`src/rtl/systolic_ctrl_pkg.sv`:
```
// systolic_ctrl_pkg: shared state, opcode and error encodings for the systolic job sequencer
// Contents: state_t FSM encoding, OP_* job opcodes, ERR_* err_out codes.
package systolic_ctrl_pkg;
  typedef enum logic [2:0] {
    S_IDLE    = 3'd0,
    S_LOAD_A  = 3'd1,
    S_LOAD_B  = 3'd2,
    S_COMPUTE = 3'd3,
    S_DRAIN   = 3'd4,
    S_ERROR   = 3'd5
  } state_t;
  localparam logic [3:0] OP_MATMUL  = 4'h1;
  localparam logic [3:0] OP_REUSE_A = 4'h2;
  localparam logic [3:0] OP_RESEND  = 4'h3;
  localparam logic [1:0] ERR_NONE    = 2'd0;
  localparam logic [1:0] ERR_OP      = 2'd1;
  localparam logic [1:0] ERR_FRAME   = 2'd2;
  localparam logic [1:0] ERR_TIMEOUT = 2'd3;
endpackage

```
`src/rtl/systolic_tx_drain.sv`:
```
// systolic_tx_drain: streams N_R result bytes from the result buffer to UART TX
// Ports: clk_in/rst_in (async active-low), start begins a drain from byte 0,
//   res_addr/res_rdata read the result buffer (data one cycle after address),
//   tx_valid/tx_data/tx_ready form the TX handshake, last_done marks the final handshake.
module systolic_tx_drain #(
  parameter int N_R = 36,
  parameter int AW  = 6
) (
  input  logic          clk_in,
  input  logic          rst_in,
  input  logic          start,
  output logic [AW-1:0] res_addr,
  input  logic [7:0]    res_rdata,
  output logic          tx_valid,
  output logic [7:0]    tx_data,
  input  logic          tx_ready,
  output logic          last_done
);
  localparam logic [1:0] P_IDLE = 2'd0;
  localparam logic [1:0] P_ADDR = 2'd1;
  localparam logic [1:0] P_DATA = 2'd2;
  localparam logic [1:0] P_TX   = 2'd3;
  logic [1:0]    phase;
  logic [AW-1:0] idx;
  logic          last;
  assign last      = idx == AW'(N_R - 1);
  assign last_done = tx_valid & tx_ready & last;
  // The next address is issued as soon as a byte is captured, so its data is
  // already waiting when the handshake completes: two cycles per byte at best.
  always_ff @(posedge clk_in or negedge rst_in)
    if (!rst_in) begin
      phase    <= P_IDLE;
      idx      <= '0;
      res_addr <= '0;
      tx_valid <= 1'b0;
      tx_data  <= '0;
    end else if (phase == P_IDLE) begin
      if (start) begin
        phase    <= P_ADDR;
        idx      <= '0;
        res_addr <= '0;
      end
    end else if (phase == P_ADDR) begin
      phase <= P_DATA;
    end else if (phase == P_DATA) begin
      tx_valid <= 1'b1;
      tx_data  <= res_rdata;
      phase    <= P_TX;
      if (!last) res_addr <= idx + 1'b1;
    end else if (tx_ready) begin
      tx_valid <= 1'b0;
      phase    <= last ? P_IDLE : P_DATA;
      if (!last) idx <= idx + 1'b1;
    end
endmodule

```
`src/rtl/systolic_job_ctrl.sv`:
```
// systolic_job_ctrl: job sequencer for the 4-parallel Q8.24 systolic core
// Ports: clk_in/rst_in (async active-low); opcode_in/start_in request a job;
//   rx_valid/rx_data/rx_frame_err from UART RX; buf_* write the A/B operand buffers;
//   core_start/core_op/core_done talk to the core; res_addr/res_rdata read results;
//   tx_valid/tx_data/tx_ready feed UART TX; busy_out/done_out/err_out report status.
module systolic_job_ctrl
  import systolic_ctrl_pkg::*;
#(
  parameter int N_A          = 36,
  parameter int N_B          = 36,
  parameter int N_R          = 36,
  parameter int AW           = 6,
  parameter int RX_TIMEOUT   = 100000,
  parameter int CORE_TIMEOUT = 4096
) (
  input  logic          clk_in,
  input  logic          rst_in,
  input  logic [3:0]    opcode_in,
  input  logic          start_in,
  input  logic          rx_valid,
  input  logic [7:0]    rx_data,
  input  logic          rx_frame_err,
  output logic          buf_we,
  output logic          buf_sel,
  output logic [AW-1:0] buf_addr,
  output logic [7:0]    buf_wdata,
  output logic          core_start,
  output logic [3:0]    core_op,
  input  logic          core_done,
  output logic [AW-1:0] res_addr,
  input  logic [7:0]    res_rdata,
  output logic          tx_valid,
  output logic [7:0]    tx_data,
  input  logic          tx_ready,
  output logic          busy_out,
  output logic          done_out,
  output logic [1:0]    err_out
);
  localparam int GW = $clog2(RX_TIMEOUT + 1);
  localparam int CW = $clog2(CORE_TIMEOUT + 1);
  state_t        state;
  logic          start_q, start_edge, a_valid, r_valid, in_load, rx_end, go_drain, last_done;
  logic [AW-1:0] cnt, last_idx;
  logic [GW-1:0] gap;
  logic [CW-1:0] ccnt;
  assign start_edge = start_in & ~start_q;
  assign in_load    = state == S_LOAD_A || state == S_LOAD_B;
  assign last_idx   = state == S_LOAD_A ? AW'(N_A - 1) : AW'(N_B - 1);
  assign rx_end     = cnt == last_idx;
  assign busy_out   = in_load || state == S_COMPUTE || state == S_DRAIN;
  // core_done in the core_start cycle belongs to nobody and is ignored.
  assign go_drain   = (state == S_IDLE && start_edge && opcode_in == OP_RESEND && r_valid) ||
                      (state == S_COMPUTE && !core_start && core_done);
  always_ff @(posedge clk_in or negedge rst_in)
    if (!rst_in) begin
      state      <= S_IDLE;
      start_q    <= 1'b0;
      a_valid    <= 1'b0;
      r_valid    <= 1'b0;
      done_out   <= 1'b0;
      err_out    <= ERR_NONE;
      cnt        <= '0;
      gap        <= '0;
      ccnt       <= '0;
      core_start <= 1'b0;
      core_op    <= '0;
      buf_we     <= 1'b0;
      buf_sel    <= 1'b0;
      buf_addr   <= '0;
      buf_wdata  <= '0;
    end else begin
      start_q    <= start_in;
      buf_we     <= 1'b0;
      core_start <= 1'b0;
      if (state == S_IDLE && start_edge) begin
        core_op  <= opcode_in;
        done_out <= 1'b0;
        cnt      <= '0;
        gap      <= '0;
        ccnt     <= '0;
        if (opcode_in == OP_MATMUL) state <= S_LOAD_A;
        else if (opcode_in == OP_REUSE_A && a_valid) state <= S_LOAD_B;
        else if (go_drain) state <= S_DRAIN;
        else begin
          state   <= S_ERROR;
          err_out <= ERR_OP;
        end
      end else if (state == S_ERROR && start_edge) begin
        state   <= S_IDLE;
        err_out <= ERR_NONE;
      end else if (in_load) begin
        if (rx_frame_err || gap == GW'(RX_TIMEOUT)) begin
          state   <= S_ERROR;
          err_out <= rx_frame_err ? ERR_FRAME : ERR_TIMEOUT;
          // Only a partly overwritten A buffer is untrustworthy.
          if (state == S_LOAD_A && cnt != '0) a_valid <= 1'b0;
        end else if (rx_valid) begin
          buf_we    <= 1'b1;
          buf_sel   <= state == S_LOAD_B;
          buf_addr  <= cnt;
          buf_wdata <= rx_data;
          gap       <= '0;
          cnt       <= rx_end ? '0 : cnt + 1'b1;
          if (rx_end && state == S_LOAD_A) begin
            a_valid <= 1'b1;
            state   <= S_LOAD_B;
          end else if (rx_end) begin
            state      <= S_COMPUTE;
            core_start <= 1'b1;
          end
        end else gap <= gap + 1'b1;
      end else if (state == S_COMPUTE) begin
        ccnt <= ccnt + 1'b1;
        if (go_drain) begin
          state   <= S_DRAIN;
          r_valid <= 1'b1;
        end else if (ccnt == CW'(CORE_TIMEOUT)) begin
          state   <= S_ERROR;
          err_out <= ERR_TIMEOUT;
          r_valid <= 1'b0;
        end
      end else if (state == S_DRAIN && last_done) begin
        state    <= S_IDLE;
        done_out <= 1'b1;
      end
    end
  systolic_tx_drain #(.N_R(N_R), .AW(AW)) u_drain (
    .clk_in    (clk_in),
    .rst_in    (rst_in),
    .start     (go_drain),
    .res_addr  (res_addr),
    .res_rdata (res_rdata),
    .tx_valid  (tx_valid),
    .tx_data   (tx_data),
    .tx_ready  (tx_ready),
    .last_done (last_done)
  );
endmodule

```
`config.mk`:
```
export PLATFORM = ihp-sg13g2
export DESIGN_NAME = systolic_job_ctrl
export DESIGN_NICKNAME = d
export VERILOG_FILES = /design/src/rtl/systolic_ctrl_pkg.sv /design/src/rtl/systolic_tx_drain.sv /design/src/rtl/systolic_job_ctrl.sv
export SDC_FILE = /design/constraint.sdc
export NUM_CORES = 1
export LEC_CHECK = 0
export BUFFER_PORTS_ARGS = -buffer_cell sg13g2_buf_2
export CAP_MARGIN = 10
export CORE_AREA = 17 17 184 187
export CTS_CLUSTER_DIAMETER = 60
export DETAILED_ROUTE_END_ITERATION = 10
export DIE_AREA = 0 0 201 204
export GPL_TIMING_DRIVEN = 0
export REMOVE_ABC_BUFFERS = 1
export SYNTH_ARGS = -nofsm -noshare
export SYNTH_HDL_FRONTEND = slang
export SYNTH_SLANG_ARGS = --single-unit
```
`constraint.sdc`:
```
create_clock -name clk_in -period 1.87 [get_ports clk_in]
set_clock_uncertainty 0.15 [all_clocks]
set_input_delay 0.0935 -clock clk_in [delete_from_list [all_inputs] [get_ports clk_in]]
set_output_delay 0.0935 -clock clk_in [all_outputs]
set_load 0.01 [all_outputs]
```
`ihp-sg13g2_excerpts/config.mk`:
```
# Excerpt of ihp-sg13g2/config.mk
# The design's config.mk overrides what is set with ?=.
export DONT_USE_CELLS += \
sg13g2_lgcp_1 \
sg13g2_sighold \
sg13g2_slgcp_1 \
sg13g2_dfrbp_2
export CORE_MARGIN ?= 17.5
export PLACE_DENSITY ?= 0.65
export MIN_ROUTING_LAYER    ?= Metal2
export MAX_ROUTING_LAYER    ?= Metal5
```
`ihp-sg13g2_excerpts/tech.lef`:
```
# Excerpt of ihp-sg13g2/lef/sg13g2_tech.lef
LAYER Metal1
  TYPE ROUTING ;
  DIRECTION HORIZONTAL ;
  PITCH 0.42 ;
  WIDTH 0.16 ;
END Metal1
LAYER Metal2
  TYPE ROUTING ;
  DIRECTION VERTICAL ;
  PITCH 0.48 ;
  WIDTH 0.20 ;
END Metal2
LAYER Metal3
  TYPE ROUTING ;
  DIRECTION HORIZONTAL ;
  PITCH 0.42 ;
  WIDTH 0.20 ;
END Metal3
LAYER Metal4
  TYPE ROUTING ;
  DIRECTION VERTICAL ;
  PITCH 0.48 ;
  WIDTH 0.20 ;
END Metal4
LAYER Metal5
  TYPE ROUTING ;
  DIRECTION HORIZONTAL ;
  PITCH 0.42 ;
  WIDTH 0.20 ;
END Metal5
# Excerpt of ihp-sg13g2/lef/sg13g2_stdcell.lef
SITE CoreSite
  CLASS CORE ;
  SIZE 0.48 BY 3.78 ;
END CoreSite
```
`ihp-sg13g2_excerpts/setRC.tcl`:
```
# Excerpt of ihp-sg13g2/setRC.tcl
# kohm/um and pF/um, for estimates until the routed wires are extracted.
set_layer_rc -layer Metal2 -resistance 2.53519E-03 -capacitance 1.69121E-04
set_layer_rc -layer Metal3 -resistance 1.54329E-03 -capacitance 1.82832E-04
set_layer_rc -layer Metal4 -resistance 6.31424E-04 -capacitance 1.66454E-04
set_layer_rc -layer Metal5 -resistance 6.84051E-04 -capacitance 8.57431E-05
set_wire_rc -signal -resistance 2.07259E-03 -capacitance 1.73072E-04
set_wire_rc -clock -resistance 2.48603E-03 -capacitance 1.44812E-04
```
`ihp-sg13g2_excerpts/cells.lib`:
```
/* Excerpt of the cell library that the flow read, with its values unchanged. Cells: for some kinds
   of gate, the type with the most total area after synthesis (run 1). Some cells of the worst setup
   path after layout (run 1) are included. Delay tables are given for some arcs of that path. Of an
   arc's conditions, only those that set its delay on the path are kept. The other tables are
   samples, cut to their first index points. Other cells, attributes and tables are omitted. */
/* ihp-sg13g2/lib/sg13g2_stdcell_typ_1p20V_25C.lib */
library (sg13g2_stdcell_typ_1p20V_25C) {
  delay_model : table_lookup;
  capacitive_load_unit (1,pf);
  leakage_power_unit : "1pW";
  time_unit : "1ns";
  voltage_unit : "1V";
  nom_temperature : 25;
  nom_voltage : 1.2;
  operating_conditions (sg13g2_stdcell_typ_1p20V_25C) {
    process : 1;
    temperature : 25;
    voltage : 1.2;
  }
  power_lut_template (POWER_7x7ds1) {
    variable_1 : input_transition_time;
    variable_2 : total_output_net_capacitance;
  }
  lu_table_template (TIMING_DELAY_7x7ds1) {
    variable_1 : input_net_transition;
    variable_2 : total_output_net_capacitance;
  }
  power_lut_template (passive_POWER_7x1ds1) {
    variable_1 : input_transition_time;
  }
  cell (sg13g2_a21oi_1) {
    area : 9.072;
    cell_leakage_power : 114.477;
    pin (Y) {
      direction : "output";
      function : "!((A1*A2)+B1)";
    }
    pin (A1) {
      direction : "input";
      capacitance : 0.00301392;
      rise_capacitance : 0.00298592;
      fall_capacitance : 0.00304192;
    }
    pin (A2) {
      direction : "input";
      capacitance : 0.00304949;
      rise_capacitance : 0.00309582;
      fall_capacitance : 0.00300316;
    }
    pin (B1) {
      direction : "input";
      capacitance : 0.00287829;
      rise_capacitance : 0.0029488;
      fall_capacitance : 0.00280779;
    }
  }
  cell (sg13g2_and2_1) {
    area : 9.072;
    pin (X) {
      direction : "output";
      function : "(A*B)";
      timing () {
        related_pin : "A";
        timing_sense : positive_unate;
        timing_type : combinational;
        cell_fall (TIMING_DELAY_7x7ds1) {
          index_1 ("0.0186, 0.0966, 0.174, 0.3294, 0.6408, 1.263, 2.5074");
          index_2 ("0.001, 0.0234, 0.039, 0.0648, 0.108, 0.18, 0.3");
          values ( \
            "0.0563805, 0.112298, 0.147222, 0.204624, 0.300712, 0.460432, 0.726591", \
            "0.0899375, 0.147249, 0.182314, 0.239771, 0.335786, 0.49548, 0.761665", \
            "0.110853, 0.169767, 0.205039, 0.262522, 0.358589, 0.518246, 0.784509", \
            "0.140165, 0.202738, 0.237988, 0.295713, 0.391837, 0.551474, 0.817923", \
            "0.17905, 0.249424, 0.284744, 0.342241, 0.438109, 0.597907, 0.863936", \
            "0.227488, 0.309959, 0.347951, 0.405457, 0.50094, 0.660734, 0.925887", \
            "0.285461, 0.388652, 0.430163, 0.490395, 0.588358, 0.747735, 1.01289" \
          );
        }
      }
    }
    pin (A) {
      direction : "input";
      capacitance : 0.00254256;
      rise_capacitance : 0.00254437;
      fall_capacitance : 0.00254074;
    }
    pin (B) {
      direction : "input";
      capacitance : 0.00253612;
      rise_capacitance : 0.0025895;
      fall_capacitance : 0.00248274;
    }
  }
  cell (sg13g2_dfrbpq_1) {
    area : 48.9888;
    cell_leakage_power : 510.516;
    pin (Q) {
      direction : "output";
      function : "IQ";
    }
    pin (CLK) {
      direction : "input";
      capacitance : 0.00276968;
      rise_capacitance : 0.00296935;
      fall_capacitance : 0.00253673;
      internal_power () {
        rise_power (passive_POWER_7x1ds1) {
          index_1 ("0.0186, 0.0966");
          values ( \
            "0.0110468, 0.0106605" \
          );
        }
      }
    }
    pin (D) {
      direction : "input";
      capacitance : 0.00141962;
      rise_capacitance : 0.00140953;
      fall_capacitance : 0.00142972;
    }
    pin (RESET_B) {
      direction : "input";
      capacitance : 0.00508666;
      rise_capacitance : 0.00509659;
      fall_capacitance : 0.00507838;
    }
    ff (IQ,IQN) {
      clear : "RESET_B'";
      clocked_on : "CLK";
      next_state : "D";
    }
  }
  cell (sg13g2_mux2_1) {
    area : 18.144;
    cell_leakage_power : 246.339;
    pin (X) {
      direction : "output";
      function : "(!S*A0)+(S*A1)";
      timing () {
        related_pin : "S";
        timing_sense : negative_unate;
        timing_type : combinational;
        when : "(A0 * !A1)";
        cell_fall (TIMING_DELAY_7x7ds1) {
          index_1 ("0.0186, 0.0966, 0.174, 0.3294, 0.6408, 1.263, 2.5074");
          index_2 ("0.001, 0.0234, 0.039, 0.0648, 0.108, 0.18, 0.3");
          values ( \
            "0.138607, 0.204684, 0.240811, 0.299048, 0.395457, 0.555442, 0.821987", \
            "0.171992, 0.237997, 0.274246, 0.332492, 0.428918, 0.58914, 0.855724", \
            "0.193266, 0.259153, 0.295551, 0.353757, 0.450214, 0.610351, 0.876965", \
            "0.223782, 0.289763, 0.326061, 0.384371, 0.480781, 0.640974, 0.90745", \
            "0.268417, 0.334422, 0.370815, 0.429111, 0.525507, 0.685743, 0.952196", \
            "0.330238, 0.396961, 0.433315, 0.491585, 0.588106, 0.748273, 1.01484", \
            "0.412935, 0.481315, 0.517845, 0.576458, 0.672935, 0.833431, 1.0999" \
          );
        }
      }
      internal_power () {
        related_pin : "S";
        rise_power (POWER_7x7ds1) {
          index_1 ("0.0186, 0.0966");
          index_2 ("0.001, 0.0234, 0.039");
          values ( \
            "0.00907677, 0.00945737, 0.00948487", \
            "0.00898543, 0.00934673, 0.00940513" \
          );
        }
      }
    }
    pin (A0) {
      direction : "input";
      capacitance : 0.00278055;
      rise_capacitance : 0.00282301;
      fall_capacitance : 0.00273808;
    }
    pin (A1) {
      direction : "input";
      capacitance : 0.00288461;
      rise_capacitance : 0.0029269;
      fall_capacitance : 0.00284232;
    }
    pin (S) {
      direction : "input";
      capacitance : 0.00505031;
      rise_capacitance : 0.00509659;
      fall_capacitance : 0.00500403;
    }
  }
  cell (sg13g2_nor2_1) {
    area : 7.2576;
    cell_leakage_power : 82.9235;
    pin (Y) {
      direction : "output";
      function : "!(A+B)";
    }
    pin (A) {
      direction : "input";
      capacitance : 0.00304068;
      rise_capacitance : 0.00301218;
      fall_capacitance : 0.00306918;
    }
    pin (B) {
      direction : "input";
      capacitance : 0.00291906;
      rise_capacitance : 0.00299277;
      fall_capacitance : 0.00284534;
    }
  }
  cell (sg13g2_o21ai_1) {
    area : 9.072;
    cell_leakage_power : 126.64;
    pin (Y) {
      direction : "output";
      function : "!((A1+A2)*B1)";
    }
    pin (A1) {
      direction : "input";
      capacitance : 0.00337155;
      rise_capacitance : 0.00346418;
      fall_capacitance : 0.00327892;
    }
    pin (A2) {
      direction : "input";
      capacitance : 0.0033406;
      rise_capacitance : 0.00352754;
      fall_capacitance : 0.00315366;
    }
    pin (B1) {
      direction : "input";
      capacitance : 0.00320963;
      rise_capacitance : 0.00329962;
      fall_capacitance : 0.00311964;
    }
  }
}
```
* The excerpt's cells in the synthesized netlist (run 1)
** Cells by type
- dfrbpq_1 :: number 89, area of all instances 4360.0 um^2
- mux2_1 :: number 36, area of all instances 653.2 um^2
- nor2_1 :: number 50, area of all instances 362.9 um^2
- a21oi_1 :: number 32, area of all instances 290.3 um^2
- o21ai_1 :: number 30, area of all instances 272.2 um^2
- and2_1 :: number 10, area of all instances 90.7 um^2
- types not in the excerpt (27) :: number 203, area of all instances 2140.8 um^2
- total :: number 450, area of all instances 8170.1 um^2

* Worst setup path after layout (run 1), arc by arc
With extracted wires. A load is pins plus wire; the timer also models wire resistance, so a delay can differ from the table's value at that load.
** Start of the path
- Path kind :: flip-flop to flip-flop
- Launch clock arrival :: 0.2974 ns
** Arcs
- dfrbpq_1 :: timing arc CLK to Q, edge in and out rise to fall, wire delay to the input 0.0000 ns, slew at the input 0.0287 ns, fanout 2, output load 0.0067 pF, cell delay 0.1731 ns, arrival at the output 0.4705 ns
- buf_1 :: timing arc A to X, edge in and out fall to fall, wire delay to the input 0.0000 ns, slew at the input 0.0298 ns, fanout 8, output load 0.0323 pF, cell delay 0.1325 ns, arrival at the output 0.6030 ns
- buf_2 :: timing arc A to X, edge in and out fall to fall, wire delay to the input 0.0004 ns, slew at the input 0.1055 ns, fanout 8, output load 0.0306 pF, cell delay 0.1407 ns, arrival at the output 0.7441 ns
- nand3b_1 :: timing arc A_N to Y, edge in and out fall to fall, wire delay to the input 0.0001 ns, slew at the input 0.0601 ns, fanout 4, output load 0.0192 pF, cell delay 0.2045 ns, arrival at the output 0.9487 ns
- nand2b_1 :: timing arc A_N to Y, edge in and out fall to fall, wire delay to the input 0.0002 ns, slew at the input 0.1862 ns, fanout 3, output load 0.0104 pF, cell delay 0.1576 ns, arrival at the output 1.1066 ns
- and2_1 :: timing arc A to X, edge in and out fall to fall, wire delay to the input 0.0001 ns, slew at the input 0.0785 ns, fanout 3, output load 0.0152 pF, cell delay 0.1181 ns, arrival at the output 1.2248 ns
- a221oi_1 :: timing arc A2 to Y, edge in and out fall to rise, wire delay to the input 0.0002 ns, slew at the input 0.0583 ns, fanout 3, output load 0.0117 pF, cell delay 0.2298 ns, arrival at the output 1.4549 ns
- buf_1 :: timing arc A to X, edge in and out rise to rise, wire delay to the input 0.0001 ns, slew at the input 0.2128 ns, fanout 3, output load 0.0146 pF, cell delay 0.1519 ns, arrival at the output 1.6069 ns
- mux2_1 :: timing arc S to X, edge in and out rise to fall, wire delay to the input 0.0002 ns, slew at the input 0.0709 ns, fanout 1, output load 0.0020 pF, cell delay 0.1641 ns, arrival at the output 1.7712 ns
** End of the path
- Arrival time :: 1.7712 ns
- Data required time :: 1.9022 ns
- Path slack :: 0.1310 ns

==> results.md, run 1 <==
- Worst path cell trace: buf_1 -> buf_2 -> nand3b_1 -> nand2b_1 -> and2_1 -> a221oi_1 -> buf_1 -> mux2_1
- Antenna diodes: 0
- Int Power: 5.18 mW
- Final Hold Vio Count: 0
- Slew HR: approximately 87%
- Port Buffers: 66
- Drt pass-1 iters: 4
- TritonCTS buffer count: 17
- # setup viols final: 0
- Outcome: complete, but fails checks
- Root Buffer: buf_8
- Crit path kind: reg2reg
- Setup crit end kind: flop
- FF+latch count, synth: approximately 90
- Die Ht: ~200 um
- NetSw: between 1.5 and 2 mW
- Sequential Power Share: roughly 51%
- PwrDens: about 670 nW/um2
- Die extent in x: between 200 and 250 um
- Synth area leaders: dfrbpq_1, mux2_1, nor2_1
- Remaining DRCs: 0
- Vias in the first global route: 3597
- Die area: slightly above 40000 um2
- Max-Cap Viols: 0
- Clk pwr share: 28.2%
- CTS sink count: 89
- Iter 0 DRT Violations: between 150 and 200
- Register area share after synthesis: 53.4%
- DRT antenna net count: 0
- # rows: 44
- Number of H-tree levels: 4
- Final min period: 1.74 ns
- Initial Util: 29.5%
- Detailed-route via count: 3587
- Crit start category: flop
- F_max: 0.575 GHz
- WL per Instance: approximately 27 um
- WL Metal3: around 7300 um
- Static Leakage: around 1200 nW
- CP most frequent cell: buf_1
- Core area: ~28000 um2
- Largest fanout on the critical path: 8
- Fraction of layout cells with a size suffix above 1: 16.9%
- Final wirelength: 15300 um
- Metal4 WL: around 420 um
- Initial antenna violation count: 0
- First-pass GRT wire length: 24000 um
- Avg Inst Size Synth: about 18 um2
- Global route overflow: 0
- Clock insertion delay at the later pin of the skew report: approximately 0.30 ns
- Clk pin slew, worst setup/hold paths: around 0.030 ns
- Fin util: a little over a third
- Max Slew Vio Count: 0
- Fillers: about 1700
- Final Instance Count excl. Fillers: ~580
- Vias per std cell: approximately 6.2
- Top FF cell, synth: dfrbpq_1
- Tot GR Track Use: 5.08%
- Deepest clock path buffer count: 2
- Post-synth cell types: 33
- Setup TNS: 0 ns
- Top-area cell type share of the netlist area: roughly 53%
- Peak VDD IR: 0.00946 V
- Worst min path class: in2async
- Final Cycle Share: slightly above 90%
- WP data arrival: between 1.5 and 2 ns
- Count leader, synth: dfrbpq_1
- Post-synthesis cell area: approximately 8000 um2
- Mapped Cells: 450
- Switch share: between 20% and 30%
- Synthesis Warnings: 1
- Commonest cells in the netlist: dfrbpq_1, nor2_1, mux2_1, a21oi_1, o21ai_1
- Fin nets: roughly 600
- Well-tap cell count: 0
- GPL Wtd Cong: around 0.5
- CP required: roughly 1.9 ns
- Hpwl dp: roughly 11000 um
- CTS tree: done
- Area grow syn2layout: 22.5%
- Largest net degree at the start of global routing: 17
- Logic pwr share: around a fifth
- Slowest cell on the critical path: a221oi_1
- Violated checks: fanout limit
- Metal2 WL: 7620 um
- Top Ports: 67
- Max-fanout violation count: 1
- Placed Cells: between 500 and 600
- Worst Tran Pin Value: roughly 0.33 ns
- CP peak stage delay: 0.23 ns
- Yosys top cell by area: dfrbpq_1
## final cells by class
cell class | count | area, um2 | area share, %
repair buffers | 132 | 1340 | 13.4
inverters | 14 | 76.2 | 0.761
multi-input cells | 316 | 3450 | 34.5
clock buffers | 17 | 749 | 7.48
clock inverters | 7 | 38.1 | 0.381
flip-flops and latches | 89 | 4360 | 43.5
## cells in the final DEF, fill, tap and decap left out, types with 17 or more instances in the layout
cell | synthesis | final
buf_2 | 9 | 68
nor2_1 | 50 | 50
o21ai_1 | 30 | 30
mux2_1 | 36 | 36
buf_1 | 17 | 35
inv_1 | 14 | 21
a21oi_1 | 32 | 32
dlygate4sd3_1 | 0 | 25
xnor2_1 | 17 | 17
xor2_1 | 17 | 17
nand2_1 | 27 | 27
dfrbpq_1 | 89 | 89
## power groups by stage
stage | Combinational (mW) | Sequential [mW] | Clock, mW
finish | 1.40 | 3.41 | 1.88
global route | 1.54 | 3.45 | 2.00
CTS | 1.39 | 3.41 | 1.92
detailed placement | 1.34 | 3.43 | 0
global placement | 1.21 | 3.46 | 0
floorplan | 0.745 | 3.47 | 0
## sequential cells by signal, summed over array words and instances, names as in the netlist, 2 cells and up
signal / flops
ccnt: 13
buf_wdata: 8
u_drain.tx_data: 8
gap: 17
u_drain.res_addr: 6
core_op: 4
u_drain.idx: 6
cnt: 6
state: 3
err_out: 2
u_drain.phase: 2
buf_addr: 6
## logic make-up after synthesis
kind of cell              synth area share [%]
and+or+nand+nor                           19.6
xor gates and xnor gates                  6.04
DFF                                       53.4
muxes                                     7.99
AOI/OAI and AO/OA                         8.59
buffers and inverters                     4.44
## worst max-delay path: cells and delay by family, from the launching register on
kind                   cells  cell delay [ns]
AO/OA/AOI/OAI              1             0.23
buffers and inverters      3             0.42
flip-flops                 1             0.17
multiplexers               1             0.16
AND/OR/NAND/NOR            3             0.48
## through the flow
step	total power [mW]	cell area, um2	hold WS [ns]	setup WS [ns]
floorplan	4.21	7880	-0.0243	-0.624
global placement	4.67	8480	0.0508	-1.59
detailed placement	4.77	8760	0.0543	-0.173
CTS	6.71	9960	0.0449	0.0131
global route	7.00	10000	0.0921	-0.0119
finish	6.69	10000	0.00868	0.131
## routing by layer
layer | share of wire [%] | global-route usage, % | vias to the layer above
Metal3 | 48 | 8.54 | 79
Metal1 | - | - | 1862
Metal5 | 0 | 0 | -
Metal2 | 50 | 12.1 | 1646
Metal4 | 2.8 | 0.0106 | 0
## path summary, 6_finish.rpt
| kind | from | to | slack (ns) | depth (start not counted) |
|---|---|---|---|---|
| max | state[2]$_DFFE_PN0P_ | state[2]$_DFFE_PN0P_ | 0.13 | 8 |
| min | rst_in | ccnt[4]$_DFFE_PN0P_ | 0.009 | 2 |
| max reg2reg | state[2]$_DFFE_PN0P_ | state[2]$_DFFE_PN0P_ | 0.13 | 8 |
| min reg2reg | done_out$_DFFE_PN0P_ | done_out$_DFFE_PN0P_ | 0.14 | 2 |
| max in group asynchronous | rst_in | u_drain.res_addr[2]$_DFFE_PN0P_ | 0.77 | 5 |
| min in group clk_in | start_in | start_q$_DFF_PN0_ | 0.13 | 2 |
## timing repair
action	in CTS	in global routing
hold endpoints to repair	34	0
setup buffers	0	3
pin swaps	0	2
gates resized for setup	5	6
endpoints found under the setup margin	14	24
hold buffers	25	0
No activity file was read; power rests on OpenSTA's default activity.
==> inputs of run 2 (changes only) <==
--- a/config.mk
+++ b/config.mk
@@ -8,6 +8,7 @@
 export BUFFER_PORTS_ARGS = -buffer_cell sg13g2_buf_2
 export CAP_MARGIN = 10
 export CORE_AREA = 17 17 184 187
+export CTS_BUF_LIST = sg13g2_buf_4
 export CTS_CLUSTER_DIAMETER = 60
 export DETAILED_ROUTE_END_ITERATION = 10
 export DIE_AREA = 0 0 201 204
==> run 2 against run 1 <==
Effect of this change:
- the flow finishes with violations (hold timing, fanout limit)
- fmax decreased by 0.62%
- sequential power about the same
- combinational power about the same
- setup slack got worse by 0.011 ns
- register-to-register slack about the same
- wire length increased by 0.23%
- global-route usage about the same
- cell count increased by 0.17%
- first-iteration DRC count increased by 1.1%
- power decreased by 16%
- critical path type unchanged
- highest routed layer unchanged
==> results.md, run 2 (synthesis results as in run 1) <==
- Outcome: complete, but fails checks
- Violated checks: hold timing, fanout limit
- Final min period: 1.75 ns
- Iter 0 DRT Violations: 180
- Setup crit end kind: flop
- Clock insertion delay at the later pin of the skew report: roughly 0.3 ns
- Initial Util: between 20 and 30%
- Worst path cell trace: buf_1 -> buf_2 -> nand3b_1 -> nand2b_1 -> and2_1 -> a221oi_1 -> buf_2 -> mux2_1
- Metal2 Usage GRT: 11.9%
- Die Ht: between 200 and 250 um
- Max-fanout violation count: 1
- # setup viols final: 0
- Commonest non-fill, non-tap cell in the layout: dfrbpq_1
- TritonCTS buffer count: 17
- Max Slew Vio Count: 0
- CTS sink count: 89
- Max reg flops: 17
- Worst Reg2Reg Path Length in Cells: 8
- CTS tree: done
- Metal4 WL: between 300 and 400 um
- Peak VDD IR: 0.0109 V
- Largest Register: gap
- Fin util: 34.3%
- Remaining DRCs: 0
- WL per Instance: roughly 27 um
- Final worst slack: roughly 0.12 ns
- Clk pin slew, worst setup/hold paths: 0.05 ns
- Commonest non-fill, non-tap cells in the layout: dfrbpq_1, buf_2, nor2_1
- Final Instance Count excl. Fillers: 576
- Die area: between 40000 and 50000 um2
- Die extent in x: 201 um
- Register area: about 4400 um2
- Deepest clock path buffer count: 2
- RSZ-0062 raised after global routing: no
- Largest net degree at the start of global routing: 17
- Final Cycle Share: between 90% and 100%
- Static Leakage: 1190 nW
- Slew HR: between 80 and 90%
- Worst Tran Pin Value: around 0.31 ns
- First-pass GRT wire length: between 20000 and 25000 um
- CP required: 1.91 ns
- GRT busiest layer: Metal2
- Antenna diodes: 0
- Final Hold Slack: -0.00299 ns
- Number of H-tree levels: 4
- Detailed-route via count: about 3600
- Metal4 Use GR: 0%
- Largest fanout on the critical path: 8
- Root Buffer: buf_4
- CP most frequent cell: buf_2
- Area grow syn2layout: 16.4%
- Crit start category: flop
- Metal3 usage: 8.66%
- Placed Cells: 523
- Biggest regs: gap x17, ccnt x13
- Crit path kind: reg2reg
- Drt pass-1 iters: 4
- Fin nets: between 500 and 600
- Metal2 WL: about 7800 um
- F_max: 0.571 GHz
- Max-Cap Viols: 0
- Design area: 9510 um2
- Worst min path class: in2async
- GPL Wtd Cong: 0.502
- Fraction of layout cells with a size suffix above 1: 17.5%
- Initial antenna violation count: 0
- Final Hold Vio Count: 1
- # rows: 44
- DRT antenna net count: 0
- CP peak stage delay: 0.24 ns
- Global route overflow: 0
- WP data arrival: 1.79 ns
- Post-placement setup slack: -0.173 ns
- Well-tap cell count: 0
- WL Metal3: just over 7000 um
- Top Ports: 67
- Slowest cell on the critical path: a221oi_1
- Multi-input gate area: about 3500 um2
- Port Buffers: between 60 and 70
- Core area: about 28000 um2
- Vias in the first global route: approximately 3600
- Fillers: 1753
- Hpwl dp: between 10000 and 15000 um
- Vias per std cell: a little over 6
- Final wirelength: ~15000 um
- PwrDens: just under 600 nW/um2
- Post-DP Area: between 8000 and 9000 um2
- Tot GR Track Use: 5.06%
[run 2: cell types whose count changed in the layout (fill, tap and decap cells not counted)]
cell | before | now
buf_4 | 4 | 19
buf_8 | 1 | 0
buf_16 | 16 | 0
dfrbpq_2 | 0 | 1
buf_2 | 68 | 73
dfrbpq_1 | 89 | 88
buf_1 | 35 | 33
[run 2: layout make-up]
type / count / area share [%]
Sequential cell: 89 / 45.9
Inverter: 14 / 0.801
Clock buffer: 17 / 2.59
Timing Repair Buffer: 133 / 14.1
Multi-Input combinational cell: 316 / 36.3
Clock inverter: 7 / 0.401
[run 2: worst max-delay path: cells and delay by family, from the launching register on]
kind / cells / cell delay, ns
buffers and inverters: 3 / 0.42
flip-flops: 1 / 0.18
AO/OA/AOI/OAI: 1 / 0.24
multiplexers: 1 / 0.15
AND/OR/NAND/NOR: 3 / 0.49
[run 2: worst paths after layout]
kind	from	end	slack [ns]
worst max-delay path	state[2]$_DFFE_PN0P_	state[2]$_DFFE_PN0P_	0.12
worst min-delay path	rst_in	ccnt[4]$_DFFE_PN0P_	-0.003
worst max register to register	state[2]$_DFFE_PN0P_	state[2]$_DFFE_PN0P_	0.12
worst min register to register	done_out$_DFFE_PN0P_	done_out$_DFFE_PN0P_	0.15
max in group asynchronous	rst_in	u_drain.res_addr[2]$_DFFE_PN0P_	0.76
min in group clk_in	start_in	start_q$_DFF_PN0_	0.13
[run 2: power by group]
group,internal [mW],switching (mW)
sequential,3.18,0.220
clock,0.343,0.437
combinational,0.710,0.700
[run 2: timing repair]
item                                   4_1_cts  5_1_grt
setup buffers                                0        4
hold buffers                                25        0
gates resized for setup                      5        7
pin swaps                                    0        2
endpoints found under the hold margin       36        0
setup endpoints to repair                   18       29
[run 2: per-stage QoR]
step / setup TNS [ns] / power (mW) / hold WS, ns
2_1_floorplan: -5.08 / 4.21 / -0.0243
3_3_place_gp: -35.66 / 4.67 / 0.0508
3_5_place_dp: -1.34 / 4.77 / 0.0543
4_1_cts: 0 / 5.58 / 0.0296
5_1_grt: 0 / 5.86 / 0.0311
6_report: 0 / 5.59 / -0.00299
[run 2: layer usage]
metal	part of all wire [%]	up-vias
Metal4	2.1	0
Metal1	-	1858
Metal3	47	78
Metal5	0	-
Metal2	51	1658
